File: src/rtl/mmc1_bus_loader_pkg.sv
// Shared constants and FSM state type for the MMC1 bus loader.
package mmc1_pkg;

  localparam logic [1:0] SEL_CTRL = 2'b00;
  localparam logic [1:0] SEL_CHR0 = 2'b01;
  localparam logic [1:0] SEL_CHR1 = 2'b10;
  localparam logic [1:0] SEL_PRG  = 2'b11;

  localparam int unsigned LOAD_BITS = 5;

  typedef enum logic [1:0] {
    IDLE,
    LOW,
    HIGH,
    EVAL
  } state_t;

endpackage

File: src/rtl/mmc1_bus_loader_if.sv
// Cartridge CPU bus inputs and register-write event outputs of the MMC1 loader.
interface mmc1_bus_if;
  logic       CPU_M2;
  logic       nCPU_ROMSEL;
  logic       nCPU_RW;
  logic       CPU_A14;
  logic       CPU_A13;
  logic       CPU_D0;
  logic       CPU_D7;
  logic       WR_STB;
  logic [1:0] WR_SEL;
  logic [4:0] WR_DATA;
  logic       RST_STB;
  logic [2:0] LOAD_CNT;

  modport slave (
    input  CPU_M2, nCPU_ROMSEL, nCPU_RW, CPU_A14, CPU_A13, CPU_D0, CPU_D7,
    output WR_STB, WR_SEL, WR_DATA, RST_STB, LOAD_CNT
  );

  modport master (
    output CPU_M2, nCPU_ROMSEL, nCPU_RW, CPU_A14, CPU_A13, CPU_D0, CPU_D7,
    input  WR_STB, WR_SEL, WR_DATA, RST_STB, LOAD_CNT
  );
endinterface

File: src/rtl/mmc1_bus_loader_sync.sv
// N-stage input synchronizer; FILT>0 adds a level filter requiring FILT
// consecutive differing samples before the output follows.
module mmc1_sync #(
  parameter int unsigned STAGES = 2,
  parameter int unsigned FILT   = 0
) (
  input  logic clk,
  input  logic rst_n,
  input  logic d,
  output logic q
);

  logic [STAGES-1:0] s;

  always_ff @(posedge clk or negedge rst_n) begin
    if (!rst_n) s <= '0;
    else        s <= {s[STAGES-2:0], d};
  end

  generate
    if (FILT == 0) begin : g_plain
      assign q = s[STAGES-1];
    end else begin : g_filt
      localparam int unsigned CW = (FILT > 1) ? $clog2(FILT) : 1;
      logic [CW-1:0] cnt;
      logic          qf;

      always_ff @(posedge clk or negedge rst_n) begin
        if (!rst_n) begin
          cnt <= '0;
          qf  <= 1'b0;
        end else if (s[STAGES-1] != qf) begin
          if (cnt == CW'(FILT - 1)) begin
            qf  <= s[STAGES-1];
            cnt <= '0;
          end else begin
            cnt <= cnt + CW'(1);
          end
        end else begin
          cnt <= '0;
        end
      end

      assign q = qf;
    end
  endgenerate

endmodule

File: src/rtl/mmc1_bus_loader.sv
// MMC1 bus front end: oversamples the CPU bus, runs the serial 5-bit load
// protocol and emits single-cycle register-write / reset events.
// Optional: define MMC1_CONSEC_WRITE_FILTER_EN to ignore back-to-back D7=0 writes.
module mmc1_bus_loader
  import mmc1_pkg::*;
#(
  parameter int unsigned SYNC_STAGES = 2,
  parameter int unsigned M2_FILT     = 2
) (
  input  logic       CLK,
  input  logic       nRST,
  mmc1_bus_if.slave  bus
);

  logic m2f, romsel_s, rw_s, a14_s, a13_s, d0_s, d7_s;

  mmc1_sync #(.STAGES(SYNC_STAGES), .FILT(M2_FILT)) u_m2  (.clk(CLK), .rst_n(nRST), .d(bus.CPU_M2),      .q(m2f));
  mmc1_sync #(.STAGES(SYNC_STAGES), .FILT(0))       u_rs  (.clk(CLK), .rst_n(nRST), .d(bus.nCPU_ROMSEL), .q(romsel_s));
  mmc1_sync #(.STAGES(SYNC_STAGES), .FILT(0))       u_rw  (.clk(CLK), .rst_n(nRST), .d(bus.nCPU_RW),     .q(rw_s));
  mmc1_sync #(.STAGES(SYNC_STAGES), .FILT(0))       u_a14 (.clk(CLK), .rst_n(nRST), .d(bus.CPU_A14),     .q(a14_s));
  mmc1_sync #(.STAGES(SYNC_STAGES), .FILT(0))       u_a13 (.clk(CLK), .rst_n(nRST), .d(bus.CPU_A13),     .q(a13_s));
  mmc1_sync #(.STAGES(SYNC_STAGES), .FILT(0))       u_d0  (.clk(CLK), .rst_n(nRST), .d(bus.CPU_D0),      .q(d0_s));
  mmc1_sync #(.STAGES(SYNC_STAGES), .FILT(0))       u_d7  (.clk(CLK), .rst_n(nRST), .d(bus.CPU_D7),      .q(d7_s));

  state_t state, state_nxt;

  always_ff @(posedge CLK or negedge nRST) begin
    if (!nRST) state <= IDLE;
    else       state <= state_nxt;
  end

  always_comb begin
    state_nxt = state;
    unique case (state)
      IDLE: if (!m2f) state_nxt = LOW;
      LOW:  if (m2f)  state_nxt = HIGH;
      HIGH: if (!m2f) state_nxt = EVAL;
      EVAL:           state_nxt = LOW;
      default:        state_nxt = IDLE;
    endcase
  end

  logic                 lat_romsel_n, lat_rw_n, lat_a14, lat_a13, lat_d0, lat_d7;
  logic [LOAD_BITS-2:0] shift_reg;
  logic [2:0]           load_cnt;
  logic                 wr_stb, rst_stb;
  logic [1:0]           wr_sel;
  logic [4:0]           wr_data;
  logic                 is_write, accept;

  assign is_write = !lat_romsel_n && !lat_rw_n;

`ifdef MMC1_CONSEC_WRITE_FILTER_EN
  logic prev_wr;

  always_ff @(posedge CLK or negedge nRST) begin
    if (!nRST)               prev_wr <= 1'b0;
    else if (state == EVAL)  prev_wr <= is_write;
  end

  assign accept = !prev_wr;
`else
  assign accept = 1'b1;
`endif

  always_ff @(posedge CLK or negedge nRST) begin
    if (!nRST) begin
      lat_romsel_n <= 1'b0;
      lat_rw_n     <= 1'b0;
      lat_a14      <= 1'b0;
      lat_a13      <= 1'b0;
      lat_d0       <= 1'b0;
      lat_d7       <= 1'b0;
      shift_reg    <= '0;
      load_cnt     <= '0;
      wr_stb       <= 1'b0;
      rst_stb      <= 1'b0;
      wr_sel       <= '0;
      wr_data      <= '0;
    end else begin
      wr_stb  <= 1'b0;
      rst_stb <= 1'b0;
      // Keep the last sample taken while M2 was still seen high
      if (state == HIGH && m2f) begin
        lat_romsel_n <= romsel_s;
        lat_rw_n     <= rw_s;
        lat_a14      <= a14_s;
        lat_a13      <= a13_s;
        lat_d0       <= d0_s;
        lat_d7       <= d7_s;
      end
      if (state == EVAL && is_write) begin
        if (lat_d7) begin
          shift_reg <= '0;
          load_cnt  <= '0;
          rst_stb   <= 1'b1;
        end else if (accept) begin
          if (load_cnt == 3'(LOAD_BITS - 1)) begin
            wr_data   <= {lat_d0, shift_reg};
            wr_sel    <= {lat_a14, lat_a13};
            wr_stb    <= 1'b1;
            shift_reg <= '0;
            load_cnt  <= '0;
          end else begin
            shift_reg[load_cnt[1:0]] <= lat_d0;
            load_cnt                 <= load_cnt + 3'd1;
          end
        end
      end
    end
  end

  assign bus.WR_STB   = wr_stb;
  assign bus.RST_STB  = rst_stb;
  assign bus.WR_SEL   = wr_sel;
  assign bus.WR_DATA  = wr_data;
  assign bus.LOAD_CNT = load_cnt;

endmodule

File: src/flat_wrapper.sv
// flat-port wrapper written by rule: the top's interface ports become plain ports
module mmc1_bus_loader_flat import mmc1_pkg::*;
#(
  parameter int unsigned SYNC_STAGES = 2,
  parameter int unsigned M2_FILT     = 2
)
  (CLK, nRST, bus_CPU_M2, bus_nCPU_ROMSEL, bus_nCPU_RW, bus_CPU_A14, bus_CPU_A13, bus_CPU_D0, bus_CPU_D7, bus_WR_STB, bus_WR_SEL, bus_WR_DATA, bus_RST_STB, bus_LOAD_CNT);
  mmc1_bus_if bus_i ();
  input  logic CLK;
  input  logic nRST;
  input wire logic [$bits(bus_i.CPU_M2)-1:0] bus_CPU_M2;
  input wire logic [$bits(bus_i.nCPU_ROMSEL)-1:0] bus_nCPU_ROMSEL;
  input wire logic [$bits(bus_i.nCPU_RW)-1:0] bus_nCPU_RW;
  input wire logic [$bits(bus_i.CPU_A14)-1:0] bus_CPU_A14;
  input wire logic [$bits(bus_i.CPU_A13)-1:0] bus_CPU_A13;
  input wire logic [$bits(bus_i.CPU_D0)-1:0] bus_CPU_D0;
  input wire logic [$bits(bus_i.CPU_D7)-1:0] bus_CPU_D7;
  output wire logic [$bits(bus_i.WR_STB)-1:0] bus_WR_STB;
  output wire logic [$bits(bus_i.WR_SEL)-1:0] bus_WR_SEL;
  output wire logic [$bits(bus_i.WR_DATA)-1:0] bus_WR_DATA;
  output wire logic [$bits(bus_i.RST_STB)-1:0] bus_RST_STB;
  output wire logic [$bits(bus_i.LOAD_CNT)-1:0] bus_LOAD_CNT;
  assign bus_i.CPU_M2 = bus_CPU_M2;
  assign bus_i.nCPU_ROMSEL = bus_nCPU_ROMSEL;
  assign bus_i.nCPU_RW = bus_nCPU_RW;
  assign bus_i.CPU_A14 = bus_CPU_A14;
  assign bus_i.CPU_A13 = bus_CPU_A13;
  assign bus_i.CPU_D0 = bus_CPU_D0;
  assign bus_i.CPU_D7 = bus_CPU_D7;
  assign bus_WR_STB = bus_i.WR_STB;
  assign bus_WR_SEL = bus_i.WR_SEL;
  assign bus_WR_DATA = bus_i.WR_DATA;
  assign bus_RST_STB = bus_i.RST_STB;
  assign bus_LOAD_CNT = bus_i.LOAD_CNT;
  mmc1_bus_loader #(.SYNC_STAGES(SYNC_STAGES), .M2_FILT(M2_FILT)) u_core (.CLK(CLK), .nRST(nRST), .bus(bus_i));
endmodule
File: config.mk
export PLATFORM = ihp-sg13g2
export DESIGN_NAME = mmc1_bus_loader_flat
export DESIGN_NICKNAME = d
export VERILOG_FILES = /design/src/rtl/mmc1_bus_loader_pkg.sv /design/src/rtl/mmc1_bus_loader_if.sv /design/src/rtl/mmc1_bus_loader_sync.sv /design/src/rtl/mmc1_bus_loader.sv /design/src/flat_wrapper.sv
export SDC_FILE = /design/constraint.sdc
export NUM_CORES = 1
export LEC_CHECK = 0
export ABC_AREA = 1
export BUFFER_PORTS_ARGS = -buffer_cell sg13g2_buf_2
export CAP_MARGIN = 10
export CORE_MARGIN = 20
export CORE_UTILIZATION = 55
export DETAILED_ROUTE_END_ITERATION = 8
export PLACE_DENSITY = 0.81
export SYNTH_ARGS = -nofsm -noshare
export SYNTH_HDL_FRONTEND = slang
export SYNTH_HIERARCHICAL = 1
export SYNTH_SLANG_ARGS = --single-unit
export TNS_END_PERCENT = 100
File: constraint.sdc
create_clock -name CLK -period 1.2 [get_ports CLK]
set_clock_uncertainty 0.15 [all_clocks]
set_input_delay 0.12 -clock CLK [delete_from_list [all_inputs] [get_ports CLK]]
set_output_delay 0.12 -clock CLK [all_outputs]
set_load 0.01 [all_outputs]
# Yosys cells after proc, flatten, opt, wreduce, memory -nomap -nowiden
# Cells that the tools add are included.
[op_classes]
add_sub_neg = 2
magnitude_cmp = 2
n_eq_ne = 8
muxes = 18
n_bitwise = 1
n_reduce_logical = 10
[op_table]
columns = ["operator", "n"]
rows = [
  ["$mux 1", 8],
  ["$mux 4", 2],
  ["$pmux 2 s4", 1],
  ["$mux 2", 3],
  ["$mux 3", 2],
  ["$ne 2x2->1 const B", 3],
  ["$reduce_and 3->1", 2],
  ["$bwmux 4", 1],
  ["$eq 2x2->1 const B", 2],
  ["$logic_and 1x1->1", 4],
  ["$add 3x1->3 const B", 1],
  ["$eq 3x3->1 const B", 1],
  ["$lt 2x3->1 const B", 1],
  ["$demux 1 s2", 1],
  ["$eq 2x1->1 const B", 1],
  ["$ge 2x1->1 const B", 1],
  ["$logic_not 1->1", 2],
  ["$logic_not 2->1", 1],
  ["$reduce_and 2->1", 1],
  ["$add 1x1->1 const B", 1],
  ["$ne 1x1->1", 1],
  ["$not 1->1", 1],
]
[word_totals]
ff_bits = 40
wordCells = 63

# Longest topological paths before layout
# Gate-level depths: netlist of run 1.
[logic_depth]
ltp_word = 7
ltp_mapped = 8
ltp_nobuf = 6

# Cells and area by module
# Netlist of run 1, hierarchy kept.
[modules_own_cells]
columns = ["mod", "n_inst", "cells_per_inst", "area_per_inst_um2", "seq_area_each_um2"]
rows = [
  ["mmc1_bus_loader", 1, 117, 1941.4, 1175.7],
  ["mmc1_sync (u_core.u_a13 ...)", 6, 2, 98.0, 98.0],
  ["mmc1_sync (u_core.u_m2)", 1, 12, 266.7, 196.0],
]

# Worst setup path before layout of run 1
# No wires, ideal clock.
[synth_path]
kind = "register to register"
from = "reg u_core.state[0]"
to = "reg u_core.wr_data[4] (netlist: u_core/bus.WR_DATA[4])"
setup_time_ns = 0.126
arrival_ns = 0.722
t_required_ns = 0.924
slack_ns = 0.202
path_stages_with_launch = 7
cell_sequence = "dfrbpq_1 > nand2_2 > nor2_2 > nand3_1 > buf_4 > buf_16 > o21ai_1"
[synth_between]
elab_chain_len = 3
[synth_lines]
columns = ["element", "line_no", "rtl"]
rows = [
  ["start: declaration", "mmc1_bus_loader.sv:25", "state_t state, state_nxt;"],
  ["start signal: assignment", "mmc1_bus_loader.sv:29", "else state <= state_nxt;"],
  ["$eq 2x2->1", "mmc1_bus_loader.sv:92", "if (state == EVAL && is_write) begin"],
  ["$logic_and 1x1->1", "mmc1_bus_loader.sv:92", ""],
  ["$reduce_and 3->1 (no source line)", "n/a", ""],
  ["end signal: assignment", "mmc1_bus_loader.sv:99", "wr_data <= {lat_d0, shift_reg};"],
  ["end: declaration", "mmc1_bus_loader.sv:48", "logic [4:0] wr_data;"],
]
# No other way between the ends.
# A chain may end at the register's enable or synchronous reset.

# Final worst setup path of run 1
[layout_path]
from = "reg u_core.load_cnt[2] (netlist: u_core/bus.LOAD_CNT[2])"
to = "reg u_core.wr_data[2] (netlist: u_core/bus.WR_DATA[2])"
[layout_between]
elab_chain_len = 2
[layout_lines]
columns = ["element", "line_no", "rtl"]
rows = [
  ["start: declaration", "mmc1_bus_loader.sv:45", "logic [2:0] load_cnt;"],
  ["start signal: assignment", "mmc1_bus_loader.sv:106", "load_cnt <= load_cnt + 3'd1;"],
  ["$eq 3x3->1", "mmc1_bus_loader.sv:98", "if (load_cnt == 3'(LOAD_BITS - 1)) begin"],
  ["$reduce_and 3->1 (no source line)", "n/a", ""],
]
# No other way between the ends.

==> results of run 1 <==
[critical path: cells and delay by family, from the launching register on]
family	cells	cell delay, ns
AND/OR/NAND/NOR	2	0.23
buffers and inverters	2	0.21
AO/OA/AOI/OAI	1	0.11
flip-flops	1	0.23
[final timing paths]
path / depth (start not counted) / slack (ns) / end
min: 0 / 0.04 / u_core/u_rs/s[1]$_DFF_PN0_
max in group asynchronous: 2 / 0.62 / u_core/u_m2/g_filt.cnt$_DFF_PN0_
max: 5 / 0.13 / u_core/bus.WR_DATA[2]$_DFFE_PN0P_
max reg2reg: 5 / 0.13 / u_core/bus.WR_DATA[2]$_DFFE_PN0P_
min in group asynchronous: 2 / 0.09 / u_core/u_m2/s[0]$_DFF_PN0_
min reg2reg: 0 / 0.04 / u_core/u_rs/s[1]$_DFF_PN0_
[metal layers]
metal / GRT usage / routed length [um]
Metal2: 0.1376 / 2258
Metal3: 0.06863 / 1521
Metal4: 0.002358 / 158
Metal5: 0 / 0
[cell families (layout without fill, tap and decap cells)]
kind of cell	Yosys count	after routing
compound gates	22	22
buf+inv	21	68
flops	40	40
simple gates	58	58
[synth_stat cells]
| master | number |
|---|---|
| dfrbpq_1 | 40 |
| nand2_1 | 28 |
| inv_1 | 14 |
| nor2_1 | 14 |
| a21oi_1 | 12 |
| o21ai_1 | 10 |
| inv_2 | 4 |
| nand2_2 | 4 |
| nand3_1 | 4 |
| nor3_1 | 3 |
| nand2b_1 | 2 |
| nor2_2 | 2 |
| buf_1 | 1 |
| buf_16 | 1 |
| buf_4 | 1 |
| nand3b_1 | 1 |
[per-stage QoR]
stage	area [um2]	util	total power, mW	setup slack, ns
2_1_floorplan	2796	-	2.734	0.2022
3_3_place_gp	3012	0.6231	2.927	0.2013
3_5_place_dp	3012	0.6231	2.979	0.1441
4_1_cts	3257	0.6738	3.535	0.1268
5_1_grt	3257	0.6738	3.682	0.05465
6_report	3257	0.6738	3.507	0.1339
[cell type report]
| cell class | instances | area, um2 | share of cell area |
|---|---|---|---|
| Clock buffer | 9 | 130.6 | 0.04011 |
| Sequential cell | 40 | 1960 | 0.6017 |
| Timing Repair Buffer | 41 | 397.4 | 0.1220 |
| Multi-Input combinational cell | 80 | 664.1 | 0.2039 |
| Inverter | 18 | 105.2 | 0.03231 |
[power groups by stage]
stage               clock [mW]  sequential [mW]  combinational, mW
floorplan                    0             2.39              0.348
global placement             0             2.38              0.545
detailed placement           0             2.39              0.585
CTS                      0.553             2.38              0.606
global route             0.604             2.40              0.678
finish                   0.533             2.37              0.601
==> flow_summary.toml, run 1 <==
[run_status]
status = "complete, no violations"

[logic_synthesis]
ys_seq_area_frac = 0.7008
synth_comb_area_leader = "simple AND/OR/NAND/NOR gates"
syn_avg_cell_area_um2 = 19.83
syn-instance-count = 141
ys_ff_latch = 40
yosys_warnings = 11
synth-xor-area-share = 0
synth_compound_area_frac = 0.07138
synth.top_cell.area_share = 0.7008
synth_top_area_cell = "dfrbpq_1"
synthSimpleGateAreaFrac = 0.1661
synthMuxAreaShare = 0
synthDistinctLibCells = 16
synth_nets = 150
ys_top_cells_by_area = "dfrbpq_1 (70%), nand2_1 (7.3%), a21oi_1 (3.9%)"
syn_area_mm2 = 0.002796

[clock_tree]
holdBufCountCts = 7
path_clk_slew_ns = 0.04
clock_sinks = 40
post_cts_resized = 0
cts_tree = "built"
cts_buffers = 9
cts.path.max_buffers = 2
root_buffer = "buf_4"
h-tree-depth = 3
clk_latency_ns = 0.22
cts_setup_buffers = 0

[global_route]
grt_start_max_net_pins = 9
gr-total-overflow = 0
grt_pass1_wl_mm = 6.566
grt_util_all_layers = 0.04972
grt_pass1_vias = 1081
antenna_found_initial = 0

[sta]
rsz0062_at_grt = "false"
worst_pin_slew_ns = 0.2182
totalNegativeSetupSlack_ns = 0
hold_violations = 0
max_freq_mhz = 938.0
slew_violations = 0
maxSlewHeadroom = 0.9130
post-route-min-period_ns = 1.066
setup_viol = 0
drv_fanout = 0
period_share = 0.8884
holdWs_ns = 0.04053

[critical_path]
reg2reg_from = "u_core/bus.LOAD_CNT[2]$_DFFE_PN0P_"
crit_fanout = 8
crit_start = "u_core/bus.LOAD_CNT[2]$_DFFE_PN0P_"
crit_type = "reg2reg"
startpoint_type = "flop"
crit_arrival_ns = 1.00
cpPeakStageDelay_ns = 0.23
worst_setup_path_end_kind = "flop"
slowest_stage = "dfrbpq_1"
path_cells = "inv_1, nor3_1, nand3_1, buf_1, o21ai_1"
critPathRequiredTime_ns = 1.13

[layout]
syn2layout_area_growth_pct = 16.48
post_layout_nonfiller_instances = 188
antenna_cells = 0
drive_above_1_share = 0.2074
largest_reg_flops = 5
final_common_cell = "dfrbpq_1"
layout.nets = 199
fillers = 233
mostFrequentLayoutCells = "dfrbpq_1 (40), nand2_1 (28), buf_2 (20)"

[placed_design]
routabilityCongestion = 0.4985
io_buffer_count = 20
placed_cells = 172
dp_hpwl_mm = 2.981

[power_and_ir_drop]
clock_power_share = 0.152
peakVddDrop_mv = 13.29
p_int_mw = 2.750
pwr-share-seq = 0.677
p_sw_mw = 0.7564
swShare = 0.2157
p_comb_frac = 0.171
power_leakage_nw = 116.5
powerDensity_mw_per_mm2 = 1077

[floorplanning]
io_pins = 21
placementRows = 18
dieArea_mm2 = 0.01239
die_w_um = 111.3
start_util = 0.5785
die_height_um = 111.3
taps = 0
core_area_mm2 = 0.004834

[detailed_routing]
dr.pass1.iters = 4
num_vias = 1049
via_per_inst = 5.580
routedWlPerCell_um = 20.95
drt_iter0_markers = 99
wl_mm = 3.938
drcViolationCount = 0
ant_nets = 0

[worst_hold_path]
min-delay-start = "u_core/u_rs/s[0]$_DFF_PN0_"
hold_class = "reg2reg"

[job]
maxCapViolCount = 0
(Power assumes the default switching activity.)
==> run 2, diff against run 1 <==
--- a/config.mk
+++ b/config.mk
@@ -11,7 +11,7 @@
 export CORE_MARGIN = 20
 export CORE_UTILIZATION = 55
 export DETAILED_ROUTE_END_ITERATION = 8
-export PLACE_DENSITY = 0.81
+export PLACE_DENSITY_LB_ADDON = 0.1
 export SYNTH_ARGS = -nofsm -noshare
 export SYNTH_HDL_FRONTEND = slang
 export SYNTH_HIERARCHICAL = 1
==> run 2 against run 1 <==
  * Routed wire length shrank 3.8%
  * Power is essentially flat
  * Utilization grew 0.11 points
  * Critical path type unchanged
==> flow_summary.toml, run 2 (same netlist as run 1, synthesis figures left out) <==
[clock_tree]
clock_sinks = 40
cts.path.max_buffers = 2
cts_tree = "built"
cts_setup_buffers = 0
root_buffer = "buf_4"
path_clk_slew_ns = 0.04
clk_latency_ns = 0.22
cts_buffers = 9
h-tree-depth = 3

[worst_hold_path]
hold_class = "reg2reg"
min-delay-start = "u_core/u_rs/s[0]$_DFF_PN0_"
hold_depth = 0
hold_end = "u_core/u_rs/s[1]$_DFF_PN0_"

[power_and_ir_drop]
power_leakage_nw = 117.9
powerDensity_mw_per_mm2 = 1074
pwr-share-seq = 0.676
swShare = 0.2153
clock_power_share = 0.156
finalPower_mw = 3.505
p_sw_mw = 0.7545
p_int_mw = 2.751
peakVddDrop_mv = 10.33
p_comb_frac = 0.168

[sta]
slew_violations = 0
post-route-min-period_ns = 1.096
maxSlewHeadroom = 0.9037
hold_violations = 0
setup_viol = 0
max_freq_mhz = 912.0
rsz0062_at_grt = "false"
worst_pin_slew_ns = 0.2415
totalNegativeSetupSlack_ns = 0
period_share = 0.9137
finalWorstSetupSlack_ns = 0.1036
drv_fanout = 0
holdWs_ns = 0.04529

[detailed_routing]
dr.pass1.iters = 4
num_vias = 1008
routedWlPerCell_um = 20.27
drcViolationCount = 0
via_per_inst = 5.390
ant_nets = 0
drt_iter0_markers = 28
wl_mm = 3.790

[floorplanning]
io_pins = 21
start_util = 0.5785
die_w_um = 111.3
die_height_um = 111.3
placementRows = 18
core_area_mm2 = 0.004834
dieArea_mm2 = 0.01239
taps = 0

[global_route]
gr-total-overflow = 0
antenna_found_initial = 0
grt_pass1_vias = 1069
grt_util_all_layers = 0.04829
grt_pass1_wl_mm = 6.400
grt_start_max_net_pins = 9

[layout]
final_common_cell = "dfrbpq_1"
layout.nets = 198
antenna_cells = 0
mostFrequentLayoutCells = "dfrbpq_1 (40), nand2_1 (28), buf_2 (22), inv_1 (14), nor2_1 (14)"
syn2layout_area_growth_pct = 16.68
stdcell_area_mm2 = 0.003262
drive_above_1_share = 0.2193
largest_reg_flops = 5

[critical_path]
slowest_stage = "dfrbpq_1"
crit_type = "reg2reg"
startpoint_type = "flop"
critPathRequiredTime_ns = 1.14
r2r-end = "u_core/bus.WR_SEL[0]$_DFFE_PN0P_"
reg2reg_from = "u_core/bus.LOAD_CNT[2]$_DFFE_PN0P_"
path_cells = "inv_1, nor3_1, nand3_1, buf_2, o21ai_1"
cpPeakStageDelay_ns = 0.23
ff2ff_path_depth = 5
crit_arrival_ns = 1.04
crit_fanout = 8
reg2reg_setup_slack_ns = 0.10
worst_setup_path_end_kind = "flop"

[placed_design]
placed_cell_area_mm2 = 0.002997
routabilityCongestion = 0.5013
pre_cts_ws_ns = 0.08956
io_buffer_count = 20
dp_hpwl_mm = 2.807

[job]
maxCapViolCount = 0

[run_status]
status = "complete, no violations"
-- run 2: through the flow --
stage / instances / utilization
after floorplan: 141 / -
after global placement: 170 / 0.6201
after detailed placement: 170 / 0.6201
after CTS: 187 / 0.6742
after global routing: 187 / 0.6749
final: 187 / 0.6749
-- run 2: repair_timing --
action | 4_1_cts | 5_1_grt
hold buffers | 8 | 0
gates resized for setup | 0 | 2
endpoints found under the setup margin | 0 | 6
endpoints found under the hold margin | 8 | 0
-- run 2: area by class of cell --
cell class | instances | area [um2]
repair buffers | 40 | 402.8
multi-input cells | 80 | 664.1
fillers | 223 | 1571
inverters | 18 | 105.2
flip-flops and latches | 40 | 1960
clock buffers | 9 | 130.6
-- run 2: per-layer routing --
layer / track usage / wire [um] / vias up / part of all wire
Metal1: - / - / 568 / -
Metal5: 0 / 0 / - / 0
Metal2: 0.1313 / 2118 / 422 / 0.56
Metal3: 0.06805 / 1551 / 18 / 0.41
Metal4: 0.002752 / 120 / 0 / 0.032
-- run 2: worst max path at each step --
stage                                             from                                 to  slack [ns]  depth (start not counted)
floorplan                  u_core/state[0]$_DFFE_PN0P_  u_core/bus.WR_DATA[4]$_DFFE_PN0P_        0.20                          6
global placement    u_core/bus.LOAD_CNT[2]$_DFFE_PN0P_   u_core/bus.WR_SEL[0]$_DFFE_PN0P_        0.17                          5
detailed placement  u_core/bus.LOAD_CNT[2]$_DFFE_PN0P_   u_core/bus.WR_SEL[0]$_DFFE_PN0P_        0.09                          5
CTS                 u_core/bus.LOAD_CNT[2]$_DFFE_PN0P_   u_core/bus.WR_SEL[0]$_DFFE_PN0P_        0.07                          5
global route        u_core/bus.LOAD_CNT[2]$_DFFE_PN0P_   u_core/bus.WR_SEL[0]$_DFFE_PN0P_        0.02                          5
finish              u_core/bus.LOAD_CNT[2]$_DFFE_PN0P_   u_core/bus.WR_SEL[0]$_DFFE_PN0P_        0.10                          5
-- run 2: power groups by stage --
stage / clock, mW / combinational (mW) / sequential [mW]
after detailed placement: 0 / 0.580 / 2.39
after CTS: 0.567 / 0.601 / 2.37
final: 0.546 / 0.590 / 2.37
after global routing: 0.616 / 0.681 / 2.40
after floorplan: 0 / 0.348 / 2.39
after global placement: 0 / 0.554 / 2.38
-- run 2: critical path: cells and delay by family, from the launching register on --
| kind | cells | cell delay [ns] |
|---|---|---|
| buffers and inverters | 2 | 0.21 |
| AO/OA/AOI/OAI | 1 | 0.09 |
| flip-flops | 1 | 0.23 |
| AND/OR/NAND/NOR | 2 | 0.29 |
